<file path="src/rtl/adc_sample_controller_pkg.sv">
// Shared types and frame geometry for the serial ADC sample controller.
// Build option: ADC_CTRL_AVG_EN enables 4-sample averaging in adc_sample_controller.
package adc_ctrl_pkg;

    typedef enum logic [1:0] {
        IDLE  = 2'd0,
        FRAME = 2'd1,
        QUIET = 2'd2
    } state_e;

    localparam int FRAME_BITS = 16;
    localparam int DATA_BITS  = 12;
    localparam int AVG_DEPTH  = 4;

    // 2*FRAME_BITS SCLK toggles per frame; the last one is the final rise.
    localparam int EDGE_BITS  = 5;
    localparam int LAST_EDGE  = 2 * FRAME_BITS - 1;

    localparam int AVG_CNT_BITS = $clog2(AVG_DEPTH);
    localparam int ACC_BITS     = DATA_BITS + AVG_CNT_BITS;

    // Mean of AVG_DEPTH samples: drop the low bits of the running sum.
    function automatic logic [DATA_BITS-1:0] avg_of(input logic [ACC_BITS-1:0] sum);
        return sum[ACC_BITS-1 -: DATA_BITS];
    endfunction

endpackage

</file>
<file path="src/rtl/adc_sample_controller_if.sv">
// Control, ADC pin and sample-consumer signals of the ADC sample controller.
// master = controller side, slave = ADC/consumer side.
interface adc_sample_controller_if;
    import adc_ctrl_pkg::*;

    logic                 enable;
    logic                 start;
    logic                 sdata;
    logic                 sclk;
    logic                 cs;
    logic [DATA_BITS-1:0] data_out;
    logic                 data_valid;
    logic                 busy;
    logic                 overrun;

    modport master (
        input  enable, start, sdata,
        output sclk, cs, data_out, data_valid, busy, overrun
    );

    modport slave (
        output enable, start, sdata,
        input  sclk, cs, data_out, data_valid, busy, overrun
    );

endinterface

</file>
<file path="src/rtl/adc_sample_controller_sclk_gen.sv">
// SCLK divider for the ADC frame: toggles every CLK_DIV clk while run is high,
// idles high, and flags the clk edge on which the next fall or rise happens.
module adc_sclk_gen
    import adc_ctrl_pkg::*;
#(
    parameter int CLK_DIV = 3
) (
    input  logic                 clk,
    input  logic                 reset,
    input  logic                 run,
    output logic                 sclk,
    output logic                 fall_stb,
    output logic                 rise_stb,
    output logic [EDGE_BITS-1:0] edge_cnt
);

    localparam int DIV_W = (CLK_DIV > 1) ? $clog2(CLK_DIV) : 1;

    logic [DIV_W-1:0]     div_reg;
    logic                 sclk_reg;
    logic [EDGE_BITS-1:0] edge_reg;
    logic                 div_end;

    assign div_end  = (div_reg == DIV_W'(CLK_DIV - 1));

    // Strobes are combinational so the caller acts on the same edge that moves sclk.
    assign fall_stb = run && div_end && sclk_reg;
    assign rise_stb = run && div_end && !sclk_reg;

    always_ff @(posedge clk) begin
        if (!reset || !run) begin
            div_reg  <= '0;
            sclk_reg <= 1'b1;
            edge_reg <= '0;
        end else if (div_end) begin
            div_reg  <= '0;
            sclk_reg <= !sclk_reg;
            edge_reg <= edge_reg + 1'b1;
        end else begin
            div_reg  <= div_reg + 1'b1;
        end
    end

    assign sclk     = sclk_reg;
    assign edge_cnt = edge_reg;

endmodule

</file>
<file path="src/rtl/adc_sample_controller.sv">
// Master sequencer for a 16-bit serial ADC frame: schedules conversions, drives CS/SCLK,
// shifts in SDATA and presents 12-bit samples. Build option: ADC_CTRL_AVG_EN (4-sample average).
module adc_sample_controller
    import adc_ctrl_pkg::*;
#(
    parameter int CLK_DIV       = 3,
    parameter int QUIET_CYCLES  = 5,
    parameter int SAMPLE_PERIOD = 2000
) (
    input  logic                    clk,
    input  logic                    reset,
    adc_sample_controller_if.master bus
);

    localparam logic [1:0] S_IDLE  = IDLE;
    localparam logic [1:0] S_FRAME = FRAME;
    localparam logic [1:0] S_QUIET = QUIET;

    localparam int QW = (QUIET_CYCLES > 1) ? $clog2(QUIET_CYCLES) : 1;
    localparam int PW = (SAMPLE_PERIOD > 1) ? $clog2(SAMPLE_PERIOD) : 1;

    logic [1:0]           state_reg;
    logic                 cs_reg;
    logic [DATA_BITS-1:0] shift_reg;
    logic [DATA_BITS-1:0] data_out_reg;
    logic                 valid_reg;
    logic [QW-1:0]        quiet_reg;
    logic [PW-1:0]        period_reg;

    logic                 run;
    logic                 sclk_w;
    logic                 sclk_fall;
    logic                 sclk_rise;
    logic [EDGE_BITS-1:0] edge_cnt;
    logic                 period_tick;
    logic                 trigger;
    logic                 frame_done;

    adc_sclk_gen #(
        .CLK_DIV (CLK_DIV)
    ) u_sclk_gen (
        .clk      (clk),
        .reset    (reset),
        .run      (run),
        .sclk     (sclk_w),
        .fall_stb (sclk_fall),
        .rise_stb (sclk_rise),
        .edge_cnt (edge_cnt)
    );

    assign run         = (state_reg == S_FRAME);
    assign period_tick = bus.enable && (period_reg == PW'(SAMPLE_PERIOD - 1));
    assign trigger     = bus.start || period_tick;
    assign frame_done  = run && sclk_rise && (edge_cnt == EDGE_BITS'(LAST_EDGE));

    always_ff @(posedge clk) begin
        if (!reset || !bus.enable) begin
            period_reg <= '0;
        end else if (period_tick) begin
            period_reg <= '0;
        end else begin
            period_reg <= period_reg + 1'b1;
        end
    end

    // Only DATA_BITS of history are kept: the four leading frame bits simply
    // fall off the top after sixteen shifts, which is all the frame needs.
    always_ff @(posedge clk) begin
        if (!reset) begin
            state_reg <= S_IDLE;
            cs_reg    <= 1'b1;
            quiet_reg <= '0;
            shift_reg <= '0;
        end else begin
            case (state_reg)
                S_IDLE: begin
                    if (trigger) begin
                        state_reg <= S_FRAME;
                        cs_reg    <= 1'b0;
                    end
                end
                S_FRAME: begin
                    if (sclk_fall) begin
                        shift_reg <= {shift_reg[DATA_BITS-2:0], bus.sdata};
                    end
                    if (frame_done) begin
                        state_reg <= S_QUIET;
                        cs_reg    <= 1'b1;
                        quiet_reg <= '0;
                    end
                end
                S_QUIET: begin
                    if (quiet_reg == QW'(QUIET_CYCLES - 1)) begin
                        state_reg <= S_IDLE;
                    end else begin
                        quiet_reg <= quiet_reg + 1'b1;
                    end
                end
                default: begin
                    state_reg <= S_IDLE;
                    cs_reg    <= 1'b1;
                end
            endcase
        end
    end

`ifdef ADC_CTRL_AVG_EN
    logic [ACC_BITS-1:0]     acc_reg;
    logic [ACC_BITS-1:0]     acc_sum;
    logic [AVG_CNT_BITS-1:0] avg_cnt_reg;
    logic                    enable_d_reg;

    assign acc_sum = acc_reg + ACC_BITS'(shift_reg);

    // A falling enable discards a partial average so the next group starts clean.
    always_ff @(posedge clk) begin
        if (!reset) begin
            data_out_reg <= '0;
            valid_reg    <= 1'b0;
            acc_reg      <= '0;
            avg_cnt_reg  <= '0;
            enable_d_reg <= 1'b0;
        end else begin
            valid_reg    <= 1'b0;
            enable_d_reg <= bus.enable;
            if (enable_d_reg && !bus.enable) begin
                acc_reg     <= '0;
                avg_cnt_reg <= '0;
            end else if (frame_done) begin
                if (avg_cnt_reg == AVG_CNT_BITS'(AVG_DEPTH - 1)) begin
                    data_out_reg <= avg_of(acc_sum);
                    valid_reg    <= 1'b1;
                    acc_reg      <= '0;
                    avg_cnt_reg  <= '0;
                end else begin
                    acc_reg      <= acc_sum;
                    avg_cnt_reg  <= avg_cnt_reg + 1'b1;
                end
            end
        end
    end
`else
    always_ff @(posedge clk) begin
        if (!reset) begin
            data_out_reg <= '0;
            valid_reg    <= 1'b0;
        end else begin
            valid_reg <= frame_done;
            if (frame_done) begin
                data_out_reg <= shift_reg;
            end
        end
    end
`endif

    assign bus.sclk       = sclk_w;
    assign bus.cs         = cs_reg;
    assign bus.data_out   = data_out_reg;
    assign bus.data_valid = valid_reg;
    assign bus.busy       = (state_reg != S_IDLE);
    assign bus.overrun    = period_tick && (state_reg != S_IDLE);

endmodule
</file>
<file path="src/flat_wrapper.sv">
// flat-port wrapper written by rule: the top's interface ports become plain ports
module adc_sample_controller_flat import adc_ctrl_pkg::*;
#(
    parameter int CLK_DIV       = 3,
    parameter int QUIET_CYCLES  = 5,
    parameter int SAMPLE_PERIOD = 2000
)
  (clk, reset, bus_enable, bus_start, bus_sdata, bus_sclk, bus_cs, bus_data_out, bus_data_valid, bus_busy, bus_overrun);
  adc_sample_controller_if bus_i ();
  input  logic clk;
  input  logic reset;
  input wire logic [$bits(bus_i.enable)-1:0] bus_enable;
  input wire logic [$bits(bus_i.start)-1:0] bus_start;
  input wire logic [$bits(bus_i.sdata)-1:0] bus_sdata;
  output wire logic [$bits(bus_i.sclk)-1:0] bus_sclk;
  output wire logic [$bits(bus_i.cs)-1:0] bus_cs;
  output wire logic [$bits(bus_i.data_out)-1:0] bus_data_out;
  output wire logic [$bits(bus_i.data_valid)-1:0] bus_data_valid;
  output wire logic [$bits(bus_i.busy)-1:0] bus_busy;
  output wire logic [$bits(bus_i.overrun)-1:0] bus_overrun;
  assign bus_i.enable = bus_enable;
  assign bus_i.start = bus_start;
  assign bus_i.sdata = bus_sdata;
  assign bus_sclk = bus_i.sclk;
  assign bus_cs = bus_i.cs;
  assign bus_data_out = bus_i.data_out;
  assign bus_data_valid = bus_i.data_valid;
  assign bus_busy = bus_i.busy;
  assign bus_overrun = bus_i.overrun;
  adc_sample_controller #(.CLK_DIV(CLK_DIV), .QUIET_CYCLES(QUIET_CYCLES), .SAMPLE_PERIOD(SAMPLE_PERIOD)) u_core (.clk(clk), .reset(reset), .bus(bus_i));
endmodule
</file>
<file path="config.mk">
export PLATFORM = asap7
export DESIGN_NAME = adc_sample_controller_flat
export DESIGN_NICKNAME = d
export VERILOG_FILES = /design/src/rtl/adc_sample_controller_pkg.sv /design/src/rtl/adc_sample_controller_if.sv /design/src/rtl/adc_sample_controller_sclk_gen.sv /design/src/rtl/adc_sample_controller.sv /design/src/flat_wrapper.sv
export SDC_FILE = /design/constraint.sdc
export NUM_CORES = 1
export LEC_CHECK = 0
export BUFFER_PORTS_ARGS = -buffer_cell BUFx2_ASAP7_75t_R
export CORE_MARGIN = 1
export CORE_UTILIZATION = 40
export CORNER = TC
export CTS_CLUSTER_DIAMETER = 40
export DETAILED_ROUTE_END_ITERATION = 8
export PLACE_DENSITY = 0.63
export SYNTH_ARGS = -nofsm -noshare
export SYNTH_HDL_FRONTEND = slang
export SYNTH_SLANG_ARGS = --single-unit
</file>
<file path="constraint.sdc">
# times in ps, capacitances in fF
create_clock -name clk -period 720 [get_ports clk]
set_input_delay 108 -clock clk [delete_from_list [all_inputs] [get_ports clk]]
set_output_delay 108 -clock clk [all_outputs]
set_load 1 [all_outputs]
</file>
==> impl_metrics.env, run 1 <==
export IMPL_avgSynthCellArea_um2=0.136
export IMPL_maxCapViolCount=0
export IMPL_finalNetCount=252
export IMPL_ir_drop_uv=1470
export IMPL_critical_path_required_ps=612
export IMPL_rsz0062_at_grt="false"
export IMPL_fin_cells=312
export IMPL_vias_per_cell=6.21
export IMPL_p_total_uw=138
export IMPL_grt_pass1_wl_um=795
export IMPL_yosysUniqueCellTypes=27
export IMPL_worstSetupPathType="reg -> out"
export IMPL_syn_instance_count=235
export IMPL_arrival_ps=258
export IMPL_wirelength_um=462
export IMPL_grt_total_usage_pct=4.97
export IMPL_skew_ps=5.93
export IMPL_cp_end_kind="output pin"
export IMPL_fp_dieArea_um2=120
export IMPL_clk_latency_ps=58
export IMPL_yosys_warnings=1
export IMPL_htree_levels=2
export IMPL_drc=0
export IMPL_die_y_um=10.9
export IMPL_port_buffers=21
export IMPL_first_iter_violations=34
export IMPL_finish_utilization_pct=45.3
export IMPL_cts_tree="done"
export IMPL_setup_viol=0
export IMPL_ctsLongestPathBuffers=2
export IMPL_area_growth_syn_to_layout_pct=9.03
export IMPL_syn_area_um2=32.0
export IMPL_synth_most_common_cell="DFFHQNx1"
export IMPL_rows=32
export IMPL_dr_pass1_iters=4
export IMPL_async_flop_share_pct=0
export IMPL_yosys_top_cells_area="DFFHQNx1 (46%), OA211x2 (10%), NAND2x1 (6.8%), OR4x1 (5.1%), AND3x1 (4.7%)"
export IMPL_grt_max_degree=36
export IMPL_root_buffer="BUFx2"
export IMPL_drtAntennaViolNets=0
export IMPL_gp_congestion=0.531
export IMPL_ys_flop_type="DFFHQNx1"
export IMPL_synth_top_cells_by_count="DFFHQNx1 (50), INVx1 (29), OA211x2 (28)"
export IMPL_initial_utilization_pct=41.5
export IMPL_layout_drive_gt1_share_pct=35.5
export IMPL_hold_buffers=0
export IMPL_cts_resized=0
export IMPL_slew_headroom_pct=35.6
export IMPL_tns_ps=0
export IMPL_vias=1937
export IMPL_first_global_vias=1851
export IMPL_cp_slowest_stage_delay_ps=78
export IMPL_critPathLaunchType="register"
export IMPL_status="finished, final reports clean"
export IMPL_leakage_uw=0.0316
export IMPL_path_max_fanout=6
export IMPL_m3_usage_pct=8.94
export IMPL_ios=22
export IMPL_cts_sinks=50
export IMPL_drt_wirelength_per_cell_um=1.48
export IMPL_gr_usage_m4_pct=1.46
export IMPL_fp_dieW_um=10.9
export IMPL_min_period_ps=366
export IMPL_dp_cells=304
export IMPL_dp_hpwl_um=307
export IMPL_cts_buffers=5
export IMPL_synth_largest_area_cell="DFFHQNx1"
export IMPL_ys_ff_latch=50
export IMPL_busiest_layer="M2"
export IMPL_crit_chain="OR4x1 > NOR2x1 > AND3x1 > BUFx2"
export IMPL_grt_remaining_overflow=0
export IMPL_post_route_period_util_pct=50.8
export IMPL_path_clk_slew_ps=43
export IMPL_drv_slew=0
export IMPL_crit_slowest_cell="DFFHQNx1"
export IMPL_diodes=0
export IMPL_synth_net_count=240
export IMPL_use_m2_pct=12.1
export IMPL_worst_pin_slew_ps=206
export IMPL_coreArea_um2=77.0
export IMPL_hp_class="reg -> reg"
export IMPL_postCtsSetupBuffers=0
export IMPL_yosysTopAreaCellShare_pct=45.6
export IMPL_ys_seq_area_share_pct=45.6
export IMPL_hold_violations=0
export IMPL_fmax_mhz=2730
export IMPL_power_density_nw_per_um2=3950
## critical path, delay by kind of cell (launching register included)
kind / cells / cell delay [ps]
flops: 1 / 78
buf+inv: 1 / 19
simple gates: 3 / 103
## layout by cell type, fill, tap and decap left out, types with 3 or more instances in the layout
| cell | n |
|---|---|
| DFFHQNx1 | 50 |
| OR5x1 | 3 |
| OA21x2 | 4 |
| OAI21x1 | 5 |
| OR4x1 | 16 |
| INVx3 | 3 |
| AND2x2 | 10 |
| BUFx2 | 27 |
| AND3x1 | 17 |
| OA211x2 | 28 |
| NAND2x1 | 25 |
| OR3x1 | 7 |
| OR2x2 | 3 |
| OA31x2 | 3 |
| XOR2x2 | 4 |
| INVx1 | 29 |
## layout make-up
type	count	area, um2
clock buffer	7	0.875
clock inverter	1	0.0729
fill	392	42.1
inverter	33	1.53
multi-input combinational	136	14.4
sequential	50	14.6
tap	64	1.87
timing repair buffer	21	1.53
## final timing paths
| check | startpoint | endpoint | slack [ps] | cells past startpoint |
|---|---|---|---|---|
| max | u_core.period_reg[0] | bus_overrun | 354 | 4 |
| min | u_core.u_sclk_gen.div_reg[0] | u_core.u_sclk_gen.div_reg[0] | 59 | 1 |
| max reg2reg | u_core.state_reg[1] | u_core.shift_reg[10] | 395 | 4 |
| min reg2reg | u_core.u_sclk_gen.div_reg[0] | u_core.u_sclk_gen.div_reg[0] | 59 | 1 |
## power breakdown
group          switching [uW]  internal, uW  leakage (uW)  total, uW
combinational            3.23          2.24        0.0195       5.50
sequential               1.06          82.3        0.0110       83.3
clock                    26.0          22.8       0.00120       48.7
## logic make-up after synthesis
family	count (synthesis)	synth area share [%]
AOI/OAI and AO/OA	44	17.0
and+or+nand+nor	86	25.0
buffers and inverters	49	9.35
DFF	50	45.6
xor gates and xnor gates	6	3.01
## metal layers
layer | part of all wire, % | wire length, um
M5 | 3.2 | 15
M3 | 44 | 205
M4 | 3.9 | 18
M2 | 48 | 222
M7 | 0 | 0
M6 | 0 | 0
## stage by stage
stage          hold WS, ps  setup slack, ps  instance area, um2
2_1_floorplan         58.3              429                32.0
3_3_place_gp          59.9              394                33.9
3_5_place_dp          60.0              393                33.9
4_1_cts               59.0              351                34.8
5_1_grt               61.2              342                34.8
6_report              58.7              354                34.8
Note: power is estimated with default switching activity, not from simulation.
==> run 2: changes to the inputs <==
Clock period 720 ps to 380 ps, I/O delays scaled along.
==> run 2 against run 1 <==
Non-clock buffer count increased by 4. Die area unchanged. Cell count increased by 1.3%. Sequential share of layout area about the same. Critical endpoint unchanged.
==> impl_metrics.env, run 2 (synthesis results as in run 1) <==
export IMPL_status="finished, final reports clean"
export IMPL_fmax_mhz=3190
export IMPL_power_density_nw_per_um2=6850
export IMPL_area_growth_syn_to_layout_pct=9.13
export IMPL_port_buffers=21
export IMPL_dr_pass1_iters=3
export IMPL_m3_usage_pct=9.56
export IMPL_cp_end_kind="output pin"
export IMPL_drtAntennaViolNets=0
export IMPL_die_y_um=10.9
export IMPL_post_route_period_util_pct=82.5
export IMPL_grt_total_usage_pct=5.17
export IMPL_hp_class="in -> reg"
export IMPL_maxCapViolCount=0
export IMPL_initial_utilization_pct=41.5
export IMPL_layout_common_cells="DFFHQNx1 (50), INVx1 (29), OA211x2 (28)"
export IMPL_use_m2_pct=12.4
export IMPL_coreArea_um2=77.0
export IMPL_finalNetCount=256
export IMPL_worst_pin_slew_ps=106
export IMPL_tns_ps=0
export IMPL_grt_remaining_overflow=0
export IMPL_gp_congestion=0.521
export IMPL_hold_violations=0
export IMPL_slew_headroom_pct=66.8
export IMPL_cts_sinks=50
export IMPL_drv_slew=0
export IMPL_diodes=0
export IMPL_cts_tree="done"
export IMPL_busiest_layer="M2"
export IMPL_whs_ps=23.5
export IMPL_dp_hpwl_um=315
export IMPL_postCtsSetupBuffers=0
export IMPL_drt_wirelength_per_cell_um=1.51
export IMPL_drc=0
export IMPL_grt_pass1_wl_um=825
export IMPL_reg2reg_setup_slack_ps=114
export IMPL_cts_resized=0
export IMPL_path_max_fanout=6
export IMPL_hold_buffers=0
export IMPL_fp_dieArea_um2=120
export IMPL_gr_usage_m4_pct=1.43
export IMPL_cts_buffers=5
export IMPL_vias_per_cell=6.12
export IMPL_htree_levels=2
export IMPL_grt_max_degree=36
export IMPL_root_buffer="BUFx2"
export IMPL_setup_viol=0
export IMPL_fill_cells=400
export IMPL_rows=32
export IMPL_skew_ps=6.32
export IMPL_critical_path_required_ps=323
export IMPL_layout_commonest_cell="DFFHQNx1"
export IMPL_path_clk_slew_ps=45
export IMPL_first_global_vias=1862
export IMPL_first_iter_violations=71
export IMPL_wirelength_um=478
export IMPL_worstSetupPathType="reg -> out"
export IMPL_ios=22
export IMPL_layout_drive_gt1_share_pct=36.5
export IMPL_leakage_uw=0.0318
export IMPL_arrival_ps=257
export IMPL_critPathLaunchType="register"
export IMPL_ir_drop_uv=1650
export IMPL_vias=1933
export IMPL_clk_latency_ps=57
export IMPL_ctsLongestPathBuffers=2
export IMPL_min_period_ps=314
export IMPL_fp_dieW_um=10.9
export IMPL_rsz0062_at_grt="false"
==> run 2: report_power, final <==
group | switching [uW] | internal (uW) | total, uW | leakage (uW)
clock | 49.6 | 20.5 | 70.1 | 0.000631
combinational | 6.30 | 4.50 | 10.8 | 0.0202
sequential | 2.01 | 156 | 158 | 0.0110
==> run 2: per-layer routing <==
metal  vias up  part of all wire (%)  routed length, um
M1         836                     -                  -
M2        1024                    47                224
M3          57                    45                215
M4          16                   4.8                 23
M5           0                   3.1                 15
M6           0                     0                  0
M7           -                     0                  0
==> run 2: critical path, stage by stage, from the launching register on <==
cell and delay, ps:
DFFHQNx1 77, OR4x1 54, NOR2x1 23, AND3x1 27
BUFx2 19
==> run 2: cell type report <==
type	count	area, um2	share of cell area, %
sequential	50	14.6	41.8
multi-input combinational	136	14.4	41.3
timing repair buffer	25	1.88	5.39
tap	64	1.87	5.35
inverter	33	1.53	4.39
clock buffer	6	0.481	1.38
clock inverter	2	0.146	0.418
==> run 2: path summary, 6_finish.rpt <==
kind / start / cells past startpoint / to
worst max-delay path: u_core.period_reg[0] / 4 / bus_overrun
worst min-delay path: bus_sdata / 2 / u_core.shift_reg[0]
worst max register to register: u_core.state_reg[1] / 5 / u_core.shift_reg[10]
worst min register to register: u_core.u_sclk_gen.div_reg[0] / 1 / u_core.u_sclk_gen.div_reg[0]
==> run 2: through the flow <==
step	worst slack [ps]	utilization (%)	power, uW	cells	cell area [um2]
2_1_floorplan	132	-	174	235	32.0
3_3_place_gp	117	44.5	176	308	34.2
3_5_place_dp	116	44.5	176	308	34.2
4_1_cts	65.5	45.3	240	316	34.9
5_1_grt	56.6	45.3	245	316	34.9
6_report	66.3	45.3	239	316	34.9
==> run 3: changes to the inputs <==
Settings changed: PLACE_DENSITY 0.63 to 0.65.
Clock period 380 ps to 286 ps, I/O delays scaled along.
==> run 3 against run 2 <==
Die area did not move. Largest cell class unchanged. Total power increased by 36%. Global-route usage is essentially flat. Non-clock buffer count up 13. Wire length is 4.0% higher. Sequential cell count is the same. Hold slack lost 16 ps. Critical endpoint unchanged. Cell count increased by 4.1%. Combinational power grew 56%.
==> impl_metrics.env, run 3 (synthesis results as in run 1) <==
export IMPL_slew_headroom_pct=69.5
export IMPL_drc=0
export IMPL_tns_ps=0
export IMPL_leakage_uw=0.0346
export IMPL_die_y_um=10.9
export IMPL_m3_usage_pct=10.0
export IMPL_hp_class="in -> reg"
export IMPL_vias_per_cell=6.19
export IMPL_gp_congestion=0.520
export IMPL_wirelength_um=497
export IMPL_ir_drop_uv=2780
export IMPL_hold_violations=0
export IMPL_use_m2_pct=11.8
export IMPL_ctsLongestPathBuffers=2
export IMPL_drt_wirelength_per_cell_um=1.51
export IMPL_rows=32
export IMPL_critical_path_required_ps=243
export IMPL_busiest_layer="M2"
export IMPL_rsz0062_at_grt="true"
export IMPL_diodes=0
export IMPL_maxCapViolCount=0
export IMPL_layout_drive_gt1_share_pct=40.0
export IMPL_path_max_fanout=4
export IMPL_path_clk_slew_ps=50
export IMPL_area_growth_syn_to_layout_pct=13.6
export IMPL_cts_sinks=50
export IMPL_dr_pass1_iters=5
export IMPL_cp_end_kind="output pin"
export IMPL_worst_pin_slew_ps=97.7
export IMPL_cts_buffers=5
export IMPL_grt_pass1_wl_um=829
export IMPL_cts_tree="done"
export IMPL_fp_dieArea_um2=120
export IMPL_clk_latency_ps=60
export IMPL_finish_utilization_pct=47.2
export IMPL_setup_viol=0
export IMPL_critPathLaunchType="register"
export IMPL_grt_remaining_overflow=0
export IMPL_worstSetupPathType="reg -> out"
export IMPL_layout_commonest_cell="DFFHQNx1"
export IMPL_dp_hpwl_um=338
export IMPL_p_total_uw=325
export IMPL_finalNetCount=269
export IMPL_min_period_ps=282
export IMPL_grt_max_degree=25
export IMPL_port_buffers=21
export IMPL_skew_ps=7.28
export IMPL_fp_dieW_um=10.9
export IMPL_power_density_nw_per_um2=8940
export IMPL_drv_slew=0
export IMPL_first_iter_violations=65
export IMPL_status="finished, final reports clean"
export IMPL_initial_utilization_pct=41.5
export IMPL_drtAntennaViolNets=0
export IMPL_coreArea_um2=77.0
export IMPL_arrival_ps=239
export IMPL_grt_total_usage_pct=5.19
export IMPL_first_global_vias=1968
export IMPL_layout_common_cells="DFFHQNx1 (50), INVx1 (29), OA211x2 (28)"
export IMPL_fmax_mhz=3540
export IMPL_htree_levels=2
export IMPL_root_buffer="BUFx2"
export IMPL_post_route_period_util_pct=98.7
export IMPL_gr_usage_m4_pct=1.69
export IMPL_ios=22
export IMPL_vias=2038
[run 3: final timing paths]
| path | startpoint | endpoint | slack, ps | cells after the start |
|---|---|---|---|---|
| worst min-delay path | bus_sdata | u_core.shift_reg[0] | 8 | 2 |
| worst max register to register | u_core.u_sclk_gen.div_reg[0] | u_core.bus.data_out[0] | 17 | 4 |
| worst min register to register | u_core.u_sclk_gen.div_reg[0] | u_core.u_sclk_gen.div_reg[0] | 60 | 1 |
| worst max-delay path | u_core.period_reg[2] | bus_overrun | 4 | 4 |
[run 3: power breakdown]
group	leakage [uW]	total, uW	internal, uW	switching (uW)
sequential	0.0110	209	207	1.65
combinational	0.0230	16.8	7.04	9.74
clock	0.000725	99.0	24.8	74.2
[run 3: stage by stage]
stage / hold slack (ps) / cells / instance area [um2] / setup WS [ps]
final: 7.59 / 329 / 36.3 / 3.72
after global routing: 3.44 / 329 / 36.3 / -6.26
after CTS: 6.17 / 324 / 35.7 / -8.98
after detailed placement: 61.3 / 315 / 34.9 / 19.8
after global placement: 60.0 / 315 / 34.9 / 24.3
after floorplan: 58.3 / 235 / 32.0 / 38.0
[run 3: critical path, stage by stage, from the launching register on]
cell	delay, ps
DFFHQNx1	69
OR4x1	50
NOR2x1	17
AND3x1	26
BUFx3	17
[run 3: area by class of cell]
class / count / area [um2]
fill: 398 / 40.7
sequential: 50 / 14.6
multi-input combinational: 136 / 14.6
timing repair buffer: 38 / 3.09
tap: 64 / 1.87
inverter: 33 / 1.53
clock buffer: 5 / 0.365
clock inverter: 3 / 0.306
[run 3: metal layers]
metal	vias up	routed length (um)
M7	-	0
M6	0	0
M5	0	16
M4	16	29
M3	69	236
M2	1091	215
M1	862	-
[run 3: repair_timing]
item / CTS / global route
hold buffers: 0 / 0
setup buffers: 2 / 6
pin swaps: 2 / 3
endpoints found under the setup margin: 1 / 1
resized for setup: 1 / 1
